**src/rtl/fsmc_reg_slave.sv**
```systemverilog
// FSMC asynchronous-bus register slave: synchronises the bus strobes, decodes
// one read or write per transaction and drives a small register file.
// Optional macro FSMC_RD_INC_EN: a read increments the addressed register.
module fsmc_reg_slave #(
    parameter int unsigned ADRW = 2,
    parameter int unsigned DATW = 8,
    parameter int unsigned NREG = 3
) (
    input  logic                 clk,
    input  logic                 rst,
    input  logic                 aNE,
    input  logic                 aNOE,
    input  logic                 aNWE,
    input  logic [ADRW-1:0]      aAn,
    input  logic [DATW-1:0]      aDn_in,
    output logic                 io_output,
    output logic [DATW-1:0]      io_data,
    output logic                 wr_strobe,
    output logic                 rd_strobe,
    output logic [ADRW-1:0]      w_adr,
    output logic [ADRW-1:0]      r_adr,
    output logic [DATW-1:0]      w_data,
    output logic [NREG*DATW-1:0] regs_flat
);

    typedef enum logic [3:0] {
        IDLE  = 4'b0001,
        WRITE = 4'b0010,
        READ1 = 4'b0100,
        READ2 = 4'b1000
    } state_t;

    state_t          state_q;
    state_t          state_d;
    logic [1:0]      ne_sync;
    logic [1:0]      noe_sync;
    logic [1:0]      nwe_sync;
    logic [1:0]      settle;
    logic            sne;
    logic            snoe;
    logic            snwe;
    logic            armed;
    logic            go_wr;
    logic            go_rd;
    logic            arm_set;
    logic [DATW-1:0] rd_mux;
    logic [DATW-1:0] rd_buf;
    logic [DATW-1:0] regs [NREG];

    // Two-flop synchronisers; settle marks when the flops hold real pad samples
    // again after reset, so their reset value cannot arm the controller.
    always_ff @(posedge clk) begin
        if (rst) begin
            ne_sync  <= 2'b11;
            noe_sync <= 2'b11;
            nwe_sync <= 2'b11;
            settle   <= 2'b00;
        end else begin
            ne_sync  <= {ne_sync[0], aNE};
            noe_sync <= {noe_sync[0], aNOE};
            nwe_sync <= {nwe_sync[0], aNWE};
            settle   <= {settle[0], 1'b1};
        end
    end

    assign sne  = ne_sync[1];
    assign snoe = noe_sync[1];
    assign snwe = nwe_sync[1];

    always_ff @(posedge clk) begin
        if (rst) begin
            state_q <= IDLE;
        end else begin
            state_q <= state_d;
        end
    end

    // Next state; armed is consumed by each accepted transaction.
    always_comb begin
        state_d = state_q;
        go_wr   = 1'b0;
        go_rd   = 1'b0;
        arm_set = 1'b0;
        unique case (state_q)
            IDLE: begin
                if (settle[1] && (sne || (snoe && snwe))) begin
                    arm_set = 1'b1;
                end
                if (armed && !sne && !snwe) begin
                    go_wr   = 1'b1;
                    state_d = WRITE;
                end else if (armed && !sne && !snoe && snwe) begin
                    go_rd   = 1'b1;
                    state_d = READ1;
                end
            end
            WRITE: begin
                if (sne || snwe) begin
                    state_d = IDLE;
                end
            end
            READ1: begin
                state_d = (!sne && !snoe) ? READ2 : IDLE;
            end
            READ2: begin
                if (sne || snoe) begin
                    state_d = IDLE;
                end
            end
            default: state_d = IDLE;
        endcase
    end

    always_ff @(posedge clk) begin
        if (rst) begin
            armed     <= 1'b0;
            wr_strobe <= 1'b0;
            rd_strobe <= 1'b0;
            w_adr     <= '0;
            r_adr     <= '0;
            w_data    <= '0;
            rd_buf    <= '0;
        end else begin
            wr_strobe <= go_wr;
            rd_strobe <= go_rd;
            if (go_wr || go_rd) begin
                armed <= 1'b0;
            end else if (arm_set) begin
                armed <= 1'b1;
            end
            if (go_wr) begin
                w_adr  <= aAn;
                w_data <= aDn_in;
            end
            if (go_rd) begin
                r_adr <= aAn;
            end
            if (state_q == READ1) begin
                rd_buf <= rd_mux;
            end
        end
    end

    // Unimplemented addresses read as zero.
    always_comb begin
        rd_mux = '0;
        for (int unsigned i = 0; i < NREG; i++) begin
            if (r_adr == ADRW'(i)) begin
                rd_mux = regs[i];
            end
        end
    end

    always_ff @(posedge clk) begin
        if (rst) begin
            for (int unsigned i = 0; i < NREG; i++) begin
                regs[i] <= '0;
            end
        end else begin
            for (int unsigned i = 0; i < NREG; i++) begin
                if (wr_strobe && (w_adr == ADRW'(i))) begin
                    regs[i] <= w_data;
                end
`ifdef FSMC_RD_INC_EN
                else if (rd_strobe && (r_adr == ADRW'(i))) begin
                    regs[i] <= regs[i] + DATW'(1);
                end
`endif
            end
        end
    end

    for (genvar g = 0; g < int'(NREG); g++) begin : g_flat
        assign regs_flat[g*DATW +: DATW] = regs[g];
    end

    assign io_output = (state_q == READ2) && !sne && !snoe;
    assign io_data   = rd_buf;

endmodule

```
**config.mk**
```make
export PLATFORM = ihp-sg13g2
export DESIGN_NAME = fsmc_reg_slave
export DESIGN_NICKNAME = d
export VERILOG_FILES = /design/src/rtl/fsmc_reg_slave.sv
export SDC_FILE = /design/constraint.sdc
export NUM_CORES = 1
export LEC_CHECK = 0
export BUFFER_PORTS_ARGS = -buffer_cell sg13g2_buf_4
export CAP_MARGIN = 30
export CORE_ASPECT_RATIO = 1.75
export CORE_UTILIZATION = 42
export CTS_CLUSTER_DIAMETER = 100
export DETAILED_ROUTE_END_ITERATION = 16
export GPL_TIMING_DRIVEN = 0
export PLACE_DENSITY = 0.65
export SYNTH_ARGS = -nofsm -noshare
export SYNTH_HDL_FRONTEND = slang
export SYNTH_SLANG_ARGS = --single-unit
```
**constraint.sdc**
```tcl
create_clock -name clk -period 1.9 [get_ports clk]
set_input_delay 0.57 -clock clk [delete_from_list [all_inputs] [get_ports clk]]
set_output_delay 0.57 -clock clk [all_outputs]
set_load 0.005 [all_outputs]
```
==> results of run 1 <==
worst max-delay path, delay by kind of cell (launching register included):
family	cells	cell delay (ns)
and+or+nand+nor	2	0.32
DFF	1	0.18
buffers and inverters	2	0.27
flip-flops by register name (all words and copies together), names as in the netlist:
signal,flops
regs,24
wr_strobe,1
io_data,8
rd_strobe,1
ne_sync,2
state_q,4
nwe_sync,2
w_adr,2
noe_sync,2
settle,2
armed,1
r_adr,2
w_data,8
power breakdown:
part | total, W | internal (W) | switching [W]
clock | 0.000999 | 0.000642 | 0.000358
combinational | 0.0000564 | 0.0000208 | 0.0000356
sequential | 0.00168 | 0.00168 | 0.00000324
total | 0.00273 | 0.00234 | 0.000396
worst max path at each step:
| stage | slack (ns) | to | from | cells after the start |
|---|---|---|---|---|
| 2_1_floorplan | 0.73 | io_data[5]$_SDFFE_PP0P_ | rst | 5 |
| 3_3_place_gp | 0.44 | io_data[5]$_SDFFE_PP0P_ | rst | 5 |
| 3_5_place_dp | 0.32 | io_data[5]$_SDFFE_PP0P_ | rst | 6 |
| 4_1_cts | 0.20 | io_output | ne_sync[1]$_SDFF_PP1_ | 4 |
| 5_1_grt | 0.07 | io_output | ne_sync[1]$_SDFF_PP1_ | 4 |
| 6_report | 0.22 | io_output | ne_sync[1]$_SDFF_PP1_ | 4 |
final cells by class:
type                       count  share of cell area, %
timing repair buffer          70                  14.40
clock inverter                 5                 0.4153
buffer                        14                  1.744
multi-input combinational    177                  26.33
tie                           59                  6.534
inverter                       6                 0.4983
sequential                    59                  44.10
clock buffer                  17                  5.980
cells by family after synthesis:
logic type	Yosys count	synth area share [%]
compound gates	59	11.63
other cells	1	0.1522
buf+inv	20	3.081
mux	16	6.086
simple gates	102	18.45
flops	59	60.60
metal layers:
| layer | vias up | GRT usage [%] |
|---|---|---|
| Metal1 | 1169 | - |
| Metal2 | 948 | 22.63 |
| Metal3 | 29 | 9.000 |
| Metal4 | 0 | 0 |
| Metal5 | - | 0 |
metrics by stage:
step / setup slack, ns / power, W
finish: 0.2194 / 0.002734
global route: 0.06998 / 0.002825
CTS: 0.1971 / 0.002750
detailed placement: 0.3187 / 0.001750
global placement: 0.4354 / 0.001745
floorplan: 0.7314 / 0.001721
cells in the final DEF (no fill, tap or decap), drive strengths merged:
master	synthesis	final
a21oi	40	40
buf	14	101
nor3	3	3
nor4	5	5
o21ai	10	10
or4	3	3
and3	1	1
and2	8	8
tiehi	1	59
dfrbpq	59	59
inv	6	11
mux2	16	16
a221oi	1	1
nor2b	2	2
nand3	2	2
a22oi	8	8
nand2b	8	8
nand2	57	57
nor2	3	3
nand3b	1	1
or2	9	9
==> impl_metrics.env, run 1 <==
export IMPL_crit_path_max_fanout=7
export IMPL_power_density_nw_per_um2=417.2
export IMPL_startpoint_type="flop"
export IMPL_cts_buffers=17
export IMPL_regArea_um2=2890
export IMPL_die_w_um=115.6
export IMPL_yosysMostFrequentCell="dfrbpq_1"
export IMPL_vdd_drop_max_mv=4.579
export IMPL_synth_seq_area_share_pct=60.60
export IMPL_core_area_um2=10910
export IMPL_gp_congestion=0.4976
export IMPL_grt_usage_pct=7.422
export IMPL_grt_pass1_wl_mm=15.65
export IMPL_clkTransAtPathRegs_ns=0.03
export IMPL_worstReg2RegEnd="w_data[5]$_SDFFE_PP0P_"
export IMPL_cts_tree="built"
export IMPL_placed_area_um2=6134
export IMPL_hold_viol=0
export IMPL_violations="fanout limit"
export IMPL_synth_cells=257
export IMPL_cp_required_ns=1.33
export IMPL_antenna_left=0
export IMPL_place_hpwl_mm=8.026
export IMPL_max_cap_viol_count=0
export IMPL_cts_setup_buffers=0
export IMPL_min_from="settle[0]$_DFF_P_"
export IMPL_cts_htree_levels=4
export IMPL_regToRegSetupSlack_ns=0.70
export IMPL_port_buffers=60
export IMPL_placed_cells=385
export IMPL_metal2_length_mm=6.215
export IMPL_fmax_ghz=0.5950
export IMPL_io_pins=62
export IMPL_top_layer_used="Metal4"
export IMPL_netlist_area_um2=4770
export IMPL_leakagePower_nw=314.0
export IMPL_drc=0
export IMPL_min_period_ns=1.681
export IMPL_overflow=0
export IMPL_wl_mm=9.923
export IMPL_antenna_cells=0
export IMPL_drt_iter0_markers=86
export IMPL_grt_pass1_vias=2189
export IMPL_crit_path_cell_trace="or2_1 > buf_2 > nor4_1 > buf_4"
export IMPL_yosysTopAreaCellShare_pct=60.60
export IMPL_viasPerCell=5.273
export IMPL_slowest_delay_ns=0.21
export IMPL_area_delta_synth_final_pct=37.39
export IMPL_drive_gt1_share_pct=21.13
export IMPL_yosys_warnings=1
export IMPL_hold_depth=1
export IMPL_drv_fanout=1
export IMPL_cp_arrival_ns=1.11
export IMPL_finalSetupTns_ns=0
export IMPL_synth_common_cells="dfrbpq_1 (59), nand2_1 (57), a21oi_1 (40)"
export IMPL_fillerInstances=569
export IMPL_status="complete, but fails checks"
export IMPL_clk_path_buf_depth=2
export IMPL_antenna_found_initial=0
export IMPL_wl_metal3_mm=3.562
export IMPL_ys_types=27
export IMPL_slew_violations=0
export IMPL_grt_max_degree=17
export IMPL_rsz0062_at_grt="false"
export IMPL_die_y_um=176.0
export IMPL_syn_area_per_cell_um2=18.56
export IMPL_vias=2146
export IMPL_synth_seq_cells=59
export IMPL_die_area_um2=20340
export IMPL_whs_endpoint="settle[1]$_SDFF_PP0_"
export IMPL_reg2reg_from="state_q[3]$_SDFFE_PP0P_"
export IMPL_wl_per_cell_um=24.38
export IMPL_rows=36
export IMPL_cts_sinks=59
export IMPL_fin_util_pct=60.08
export IMPL_wl_metal4_um=145
export IMPL_final_area_um2=6554
export IMPL_clk_latency_ns=0.34
export IMPL_hp_class="reg2reg"
export IMPL_cts_resized=0
export IMPL_synth_area_leaders="dfrbpq_1 (61%), nand2_1 (8.7%), a21oi_1 (7.6%)"
export IMPL_reg2regPathDepth=6
export IMPL_synthFlopType="dfrbpq_1"
export IMPL_crit_path_top_delay_cell="nor4_1"
export IMPL_whs_ns=0.2610
export IMPL_cts_hold_buf=0
export IMPL_critPathCaptureType="primary output"
export IMPL_maxSlewHeadroom_pct=81.19
export IMPL_final_cells=407
export IMPL_clock_skew_ns=0.005315
export IMPL_nets=419
export IMPL_setup_viol=0
export IMPL_post_route_period_util_pct=88.45
export IMPL_worst_setup_path_type="reg2out"
export IMPL_worstMarginPinSlew_ns=0.4717
export IMPL_synth_top_area_cell="dfrbpq_1"
export IMPL_cts_root_buf="buf_4"
export IMPL_dr_pass1_iters=4
export IMPL_start_util_pct=43.73
export IMPL_multi_input_area_um2=1725
export IMPL_taps=0
Power figures use the tool's default switching activity.
==> run 2: changes to the inputs <==
- CELL_PAD_IN_SITES_DETAIL_PLACEMENT: unset -> 1
- CELL_PAD_IN_SITES_GLOBAL_PLACEMENT: unset -> 2
- CORE_UTILIZATION: 42 -> 39
- PLACE_DENSITY: 0.65 -> unset
- PLACE_DENSITY_LB_ADDON: unset -> 0.1
==> impl_metrics.env, run 2 (synthesis results as in run 1) <==
export IMPL_maxSlewHeadroom_pct=81.05
export IMPL_die_area_um2=21500
export IMPL_dr_pass1_iters=4
export IMPL_taps=0
export IMPL_cts_setup_buffers=0
export IMPL_grt_max_degree=17
export IMPL_finalSetupTns_ns=0
export IMPL_viasPerCell=5.155
export IMPL_fillerInstances=788
export IMPL_power_density_nw_per_um2=502.0
export IMPL_max_cap_viol_count=0
export IMPL_core_area_um2=11930
export IMPL_clk_latency_ns=0.29
export IMPL_die_w_um=118.6
export IMPL_wl_metal3_mm=3.760
export IMPL_clkTransAtPathRegs_ns=0.03
export IMPL_drive_gt1_share_pct=21.13
export IMPL_status="complete, but fails checks"
export IMPL_io_pins=62
export IMPL_cts_buffers=17
export IMPL_start_util_pct=39.99
export IMPL_worstMarginPinSlew_ns=0.4751
export IMPL_placed_cells=385
export IMPL_final_common_cell="buf_4"
export IMPL_hp_class="reg2reg"
export IMPL_sw_frac_of_total_pct=14.58
export IMPL_p_int_w=0.002963
export IMPL_violations="fanout limit"
export IMPL_wl_metal4_um=95
export IMPL_cp_required_ns=1.33
export IMPL_clock_skew_ns=0.007781
export IMPL_rsz0062_at_grt="false"
export IMPL_grt_usage_pct=7.592
export IMPL_wl_mm=10.76
export IMPL_place_hpwl_mm=8.647
export IMPL_grt_pass1_wl_mm=17.01
export IMPL_fin_ws_ns=0.2636
export IMPL_antenna_left=0
export IMPL_metal2_length_mm=6.907
export IMPL_antenna_cells=0
export IMPL_vdd_drop_max_mv=13.19
export IMPL_cts_tree="built"
export IMPL_nets=419
export IMPL_dp_slack_ns=0.3148
export IMPL_clock_power_share_pct=49.9
export IMPL_slew_violations=0
export IMPL_cts_root_buf="buf_8"
export IMPL_cts_resized=0
export IMPL_overflow=0
export IMPL_critPathCaptureType="primary output"
export IMPL_startpoint_type="flop"
export IMPL_seqPwrFrac_pct=48.5
export IMPL_gp_congestion=0.4661
export IMPL_cts_htree_levels=4
export IMPL_worstSetupStartpoint="noe_sync[1]$_SDFF_PP1_"
export IMPL_reg2reg_from="r_adr[1]$_SDFFE_PP0P_"
export IMPL_p_sw_w=0.0005059
export IMPL_area_delta_synth_final_pct=44.88
export IMPL_reg2regPathDepth=5
export IMPL_hold_viol=0
export IMPL_min_period_ns=1.636
export IMPL_worstReg2RegEnd="io_data[6]$_SDFFE_PP0P_"
export IMPL_leakagePower_nw=324.3
export IMPL_crit_end="io_output"
export IMPL_cts_sinks=59
export IMPL_largest_register="regs"
export IMPL_drt_iter0_markers=125
export IMPL_fmax_ghz=0.6111
export IMPL_antenna_found_initial=0
export IMPL_final_cell_mix="buf_4 (61), dfrbpq_1 (59), tiehi (59)"
export IMPL_clk_path_buf_depth=2
export IMPL_die_y_um=181.3
export IMPL_whs_ns=0.2656
export IMPL_regToRegSetupSlack_ns=0.59
export IMPL_post_route_period_util_pct=86.12
export IMPL_worst_setup_path_type="reg2out"
export IMPL_final_cells=407
export IMPL_power_w=0.003469
export IMPL_largest_reg_flops=24
export IMPL_crit_path_max_fanout=7
export IMPL_vias=2098
export IMPL_port_buffers=60
export IMPL_cp_arrival_ns=1.07
export IMPL_drv_fanout=1
export IMPL_drc=0
export IMPL_setup_viol=0
export IMPL_combPwrFrac_pct=1.6
export IMPL_grt_pass1_vias=2348
export IMPL_cts_hold_buf=0
export IMPL_wl_per_cell_um=26.44
export IMPL_rows=38
## run 2: cell count changes in the layout (fill, tap and decap cells not counted)
cell / previous run / this run
buf_16: 0 / 16
buf_8: 16 / 1
buf_4: 62 / 61
## run 2: layer usage
layer   vias up  share of wire, %  global-route usage, %
Metal5        -                 0                      0
Metal4        0              0.88                      0
Metal3       14                35                  9.599
Metal2      915                64                  22.23
Metal1     1169                 -                      -
## run 2: critical path, cell delays in order, from the launching register on
cell and delay [ns]:
dfrbpq_1 0.19, or2_1 0.11, buf_2 0.11, nor4_1 0.21, buf_4 0.16
## run 2: worst min-delay path by stage
stage / startpoint / to / depth (start not counted)
after floorplan: settle[0]$_DFF_P_ / settle[1]$_SDFF_PP0_ / 1
after global placement: settle[0]$_DFF_P_ / settle[1]$_SDFF_PP0_ / 1
after detailed placement: settle[0]$_DFF_P_ / settle[1]$_SDFF_PP0_ / 1
after CTS: settle[0]$_DFF_P_ / settle[1]$_SDFF_PP0_ / 1
after global routing: settle[0]$_DFF_P_ / settle[1]$_SDFF_PP0_ / 1
final: settle[0]$_DFF_P_ / settle[1]$_SDFF_PP0_ / 1
## run 2: through the flow
step,utilization (%),area [um^2]
2_1_floorplan,-,5191
3_3_place_gp,50.82,6062
3_5_place_dp,51.43,6134
4_1_cts,57.94,6911
5_1_grt,57.94,6911
6_report,57.94,6911
## run 2: final cells by class
cell class	count	area [um^2]	share of cell area (%)
flip-flops and latches	59	2890	41.82
multi-input cells	177	1725	24.97
repair buffers	70	943.5	13.65
clock buffers	17	749.3	10.84
tie cells	59	428.2	6.196
plain buffers	14	114.3	1.654
inverters	6	32.66	0.4726
clock inverters	5	27.22	0.3938
## run 2: power by group through the flow
stage	sequential, W	combinational, W	clock [W]
detailed placement	0.00170	0.0000554	0
global route	0.00168	0.0000650	0.00182
global placement	0.00169	0.0000512	0
CTS	0.00168	0.0000558	0.00176
finish	0.00168	0.0000571	0.00173
floorplan	0.00169	0.0000279	0
==> run 3: changes to the inputs <==
- CAP_MARGIN: 30 -> 10
- CORE_MARGIN: unset -> 20
- PLACE_DENSITY: unset -> 0.95
- PLACE_DENSITY_LB_ADDON: 0.1 -> unset
==> impl_metrics.env, run 3 (synthesis results as in run 1) <==
export IMPL_status="complete, but fails checks"
export IMPL_violations="fanout limit"
export IMPL_worstMarginPinSlew_ns=0.4515
export IMPL_grt_max_degree=17
export IMPL_rsz0062_at_grt="false"
export IMPL_place_hpwl_mm=8.884
export IMPL_cts_htree_levels=4
export IMPL_dr_pass1_iters=4
export IMPL_worst_setup_path_type="reg2out"
export IMPL_area_delta_synth_final_pct=44.88
export IMPL_rows=37
export IMPL_final_cells=407
export IMPL_hold_depth=1
export IMPL_setup_viol=0
export IMPL_io_pins=62
export IMPL_hp_class="reg2reg"
export IMPL_startpoint_type="flop"
export IMPL_grt_pass1_wl_mm=16.94
export IMPL_fmax_ghz=0.6038
export IMPL_drc=0
export IMPL_placed_cells=385
export IMPL_power_density_nw_per_um2=502.0
export IMPL_maxSlewHeadroom_pct=81.99
export IMPL_slew_violations=0
export IMPL_cp_arrival_ns=1.09
export IMPL_cts_root_buf="buf_8"
export IMPL_worstSetupStartpoint="ne_sync[1]$_SDFF_PP1_"
export IMPL_largest_register="regs"
export IMPL_reg2reg_from="r_adr[1]$_SDFFE_PP0P_"
export IMPL_wl_mm=11.04
export IMPL_antenna_left=0
export IMPL_finalSetupTns_ns=0
export IMPL_cts_setup_buffers=0
export IMPL_worstReg2RegEnd="io_data[3]$_SDFFE_PP0P_"
export IMPL_post_route_period_util_pct=87.16
export IMPL_cp_required_ns=1.33
export IMPL_leakagePower_nw=308.4
export IMPL_taps=0
export IMPL_final_cell_mix="buf_4 (61), dfrbpq_1 (59), tiehi (59)"
export IMPL_clk_latency_ns=0.29
export IMPL_vdd_drop_max_mv=4.470
export IMPL_clkTransAtPathRegs_ns=0.03
export IMPL_drive_gt1_share_pct=21.13
export IMPL_reg2regPathDepth=5
export IMPL_wl_metal3_mm=3.788
export IMPL_min_period_ns=1.656
export IMPL_crit_end="io_output"
export IMPL_clock_skew_ns=0.004634
export IMPL_nets=419
export IMPL_cts_sinks=59
export IMPL_wl_per_cell_um=27.13
export IMPL_die_area_um2=23030
export IMPL_cts_hold_buf=0
export IMPL_antenna_cells=0
export IMPL_start_util_pct=41.07
export IMPL_crit_path_max_fanout=7
export IMPL_die_y_um=186.3
export IMPL_largest_reg_flops=24
export IMPL_port_buffers=60
export IMPL_grt_pass1_vias=2270
export IMPL_regToRegSetupSlack_ns=0.63
export IMPL_cts_tree="built"
export IMPL_cts_resized=0
export IMPL_max_cap_viol_count=0
export IMPL_drt_iter0_markers=139
export IMPL_hold_viol=0
export IMPL_clk_path_buf_depth=2
export IMPL_gp_congestion=0.5446
export IMPL_critPathCaptureType="primary output"
export IMPL_whs_ns=0.2635
export IMPL_grt_usage_pct=7.127
export IMPL_die_w_um=123.6
export IMPL_metal2_length_mm=7.114
export IMPL_drv_fanout=1
export IMPL_cts_buffers=17
export IMPL_vias=2155
export IMPL_antenna_found_initial=0
export IMPL_final_common_cell="buf_4"
export IMPL_viasPerCell=5.295
export IMPL_core_area_um2=11610
export IMPL_power_w=0.003469
export IMPL_overflow=0
export IMPL_wl_metal4_um=139
[run 3: cell counts in the layout (fill, tap and decap cells not counted)]
No cell type changed its count.
[run 3: routing by layer]
metal	part of all wire, %	global-route usage [%]	vias up
Metal1	-	-	1177
Metal5	0	0	-
Metal4	1.3	0	0
Metal3	34	8.482	20
Metal2	64	21.98	958
[run 3: cell type report]
type | instances | area, um^2
Fill cell | 743 | 4703
Sequential cell | 59 | 2890
Multi-Input combinational cell | 177 | 1725
Timing Repair Buffer | 70 | 943.5
Clock buffer | 17 | 749.3
Tie cell | 59 | 428.2
Buffer | 14 | 114.3
Inverter | 6 | 32.66
Clock inverter | 5 | 27.22
[run 3: power by group]
part / switching [W] / internal, W / total, W
clock network: 0.000466 / 0.00126 / 0.00173
registers: 0.00000345 / 0.00168 / 0.00168
logic: 0.0000368 / 0.0000208 / 0.0000576
[run 3: worst min path at each step]
stage | slack, ns | endpoint | start
2_1_floorplan | 0.25 | settle[1]$_SDFF_PP0_ | settle[0]$_DFF_P_
3_3_place_gp | 0.26 | settle[1]$_SDFF_PP0_ | settle[0]$_DFF_P_
3_5_place_dp | 0.26 | settle[1]$_SDFF_PP0_ | settle[0]$_DFF_P_
4_1_cts | 0.27 | settle[1]$_SDFF_PP0_ | settle[0]$_DFF_P_
5_1_grt | 0.28 | settle[1]$_SDFF_PP0_ | settle[0]$_DFF_P_
6_report | 0.26 | settle[1]$_SDFF_PP0_ | settle[0]$_DFF_P_
[run 3: per-stage QoR]
stage	cell area, um^2	setup slack, ns	util, %
final	6911	0.2439	59.51
after global routing	6911	0.1098	59.51
after CTS	6911	0.2321	59.51
after detailed placement	6134	0.3116	52.82
after global placement	6062	0.4224	52.20
after floorplan	5191	0.7314	-
[run 3: worst max-delay path: stages (launching register included)]
cell	delay, ns
dfrbpq_1	0.18
or2_1	0.11
buf_2	0.11
nor4_1	0.23
buf_4	0.17
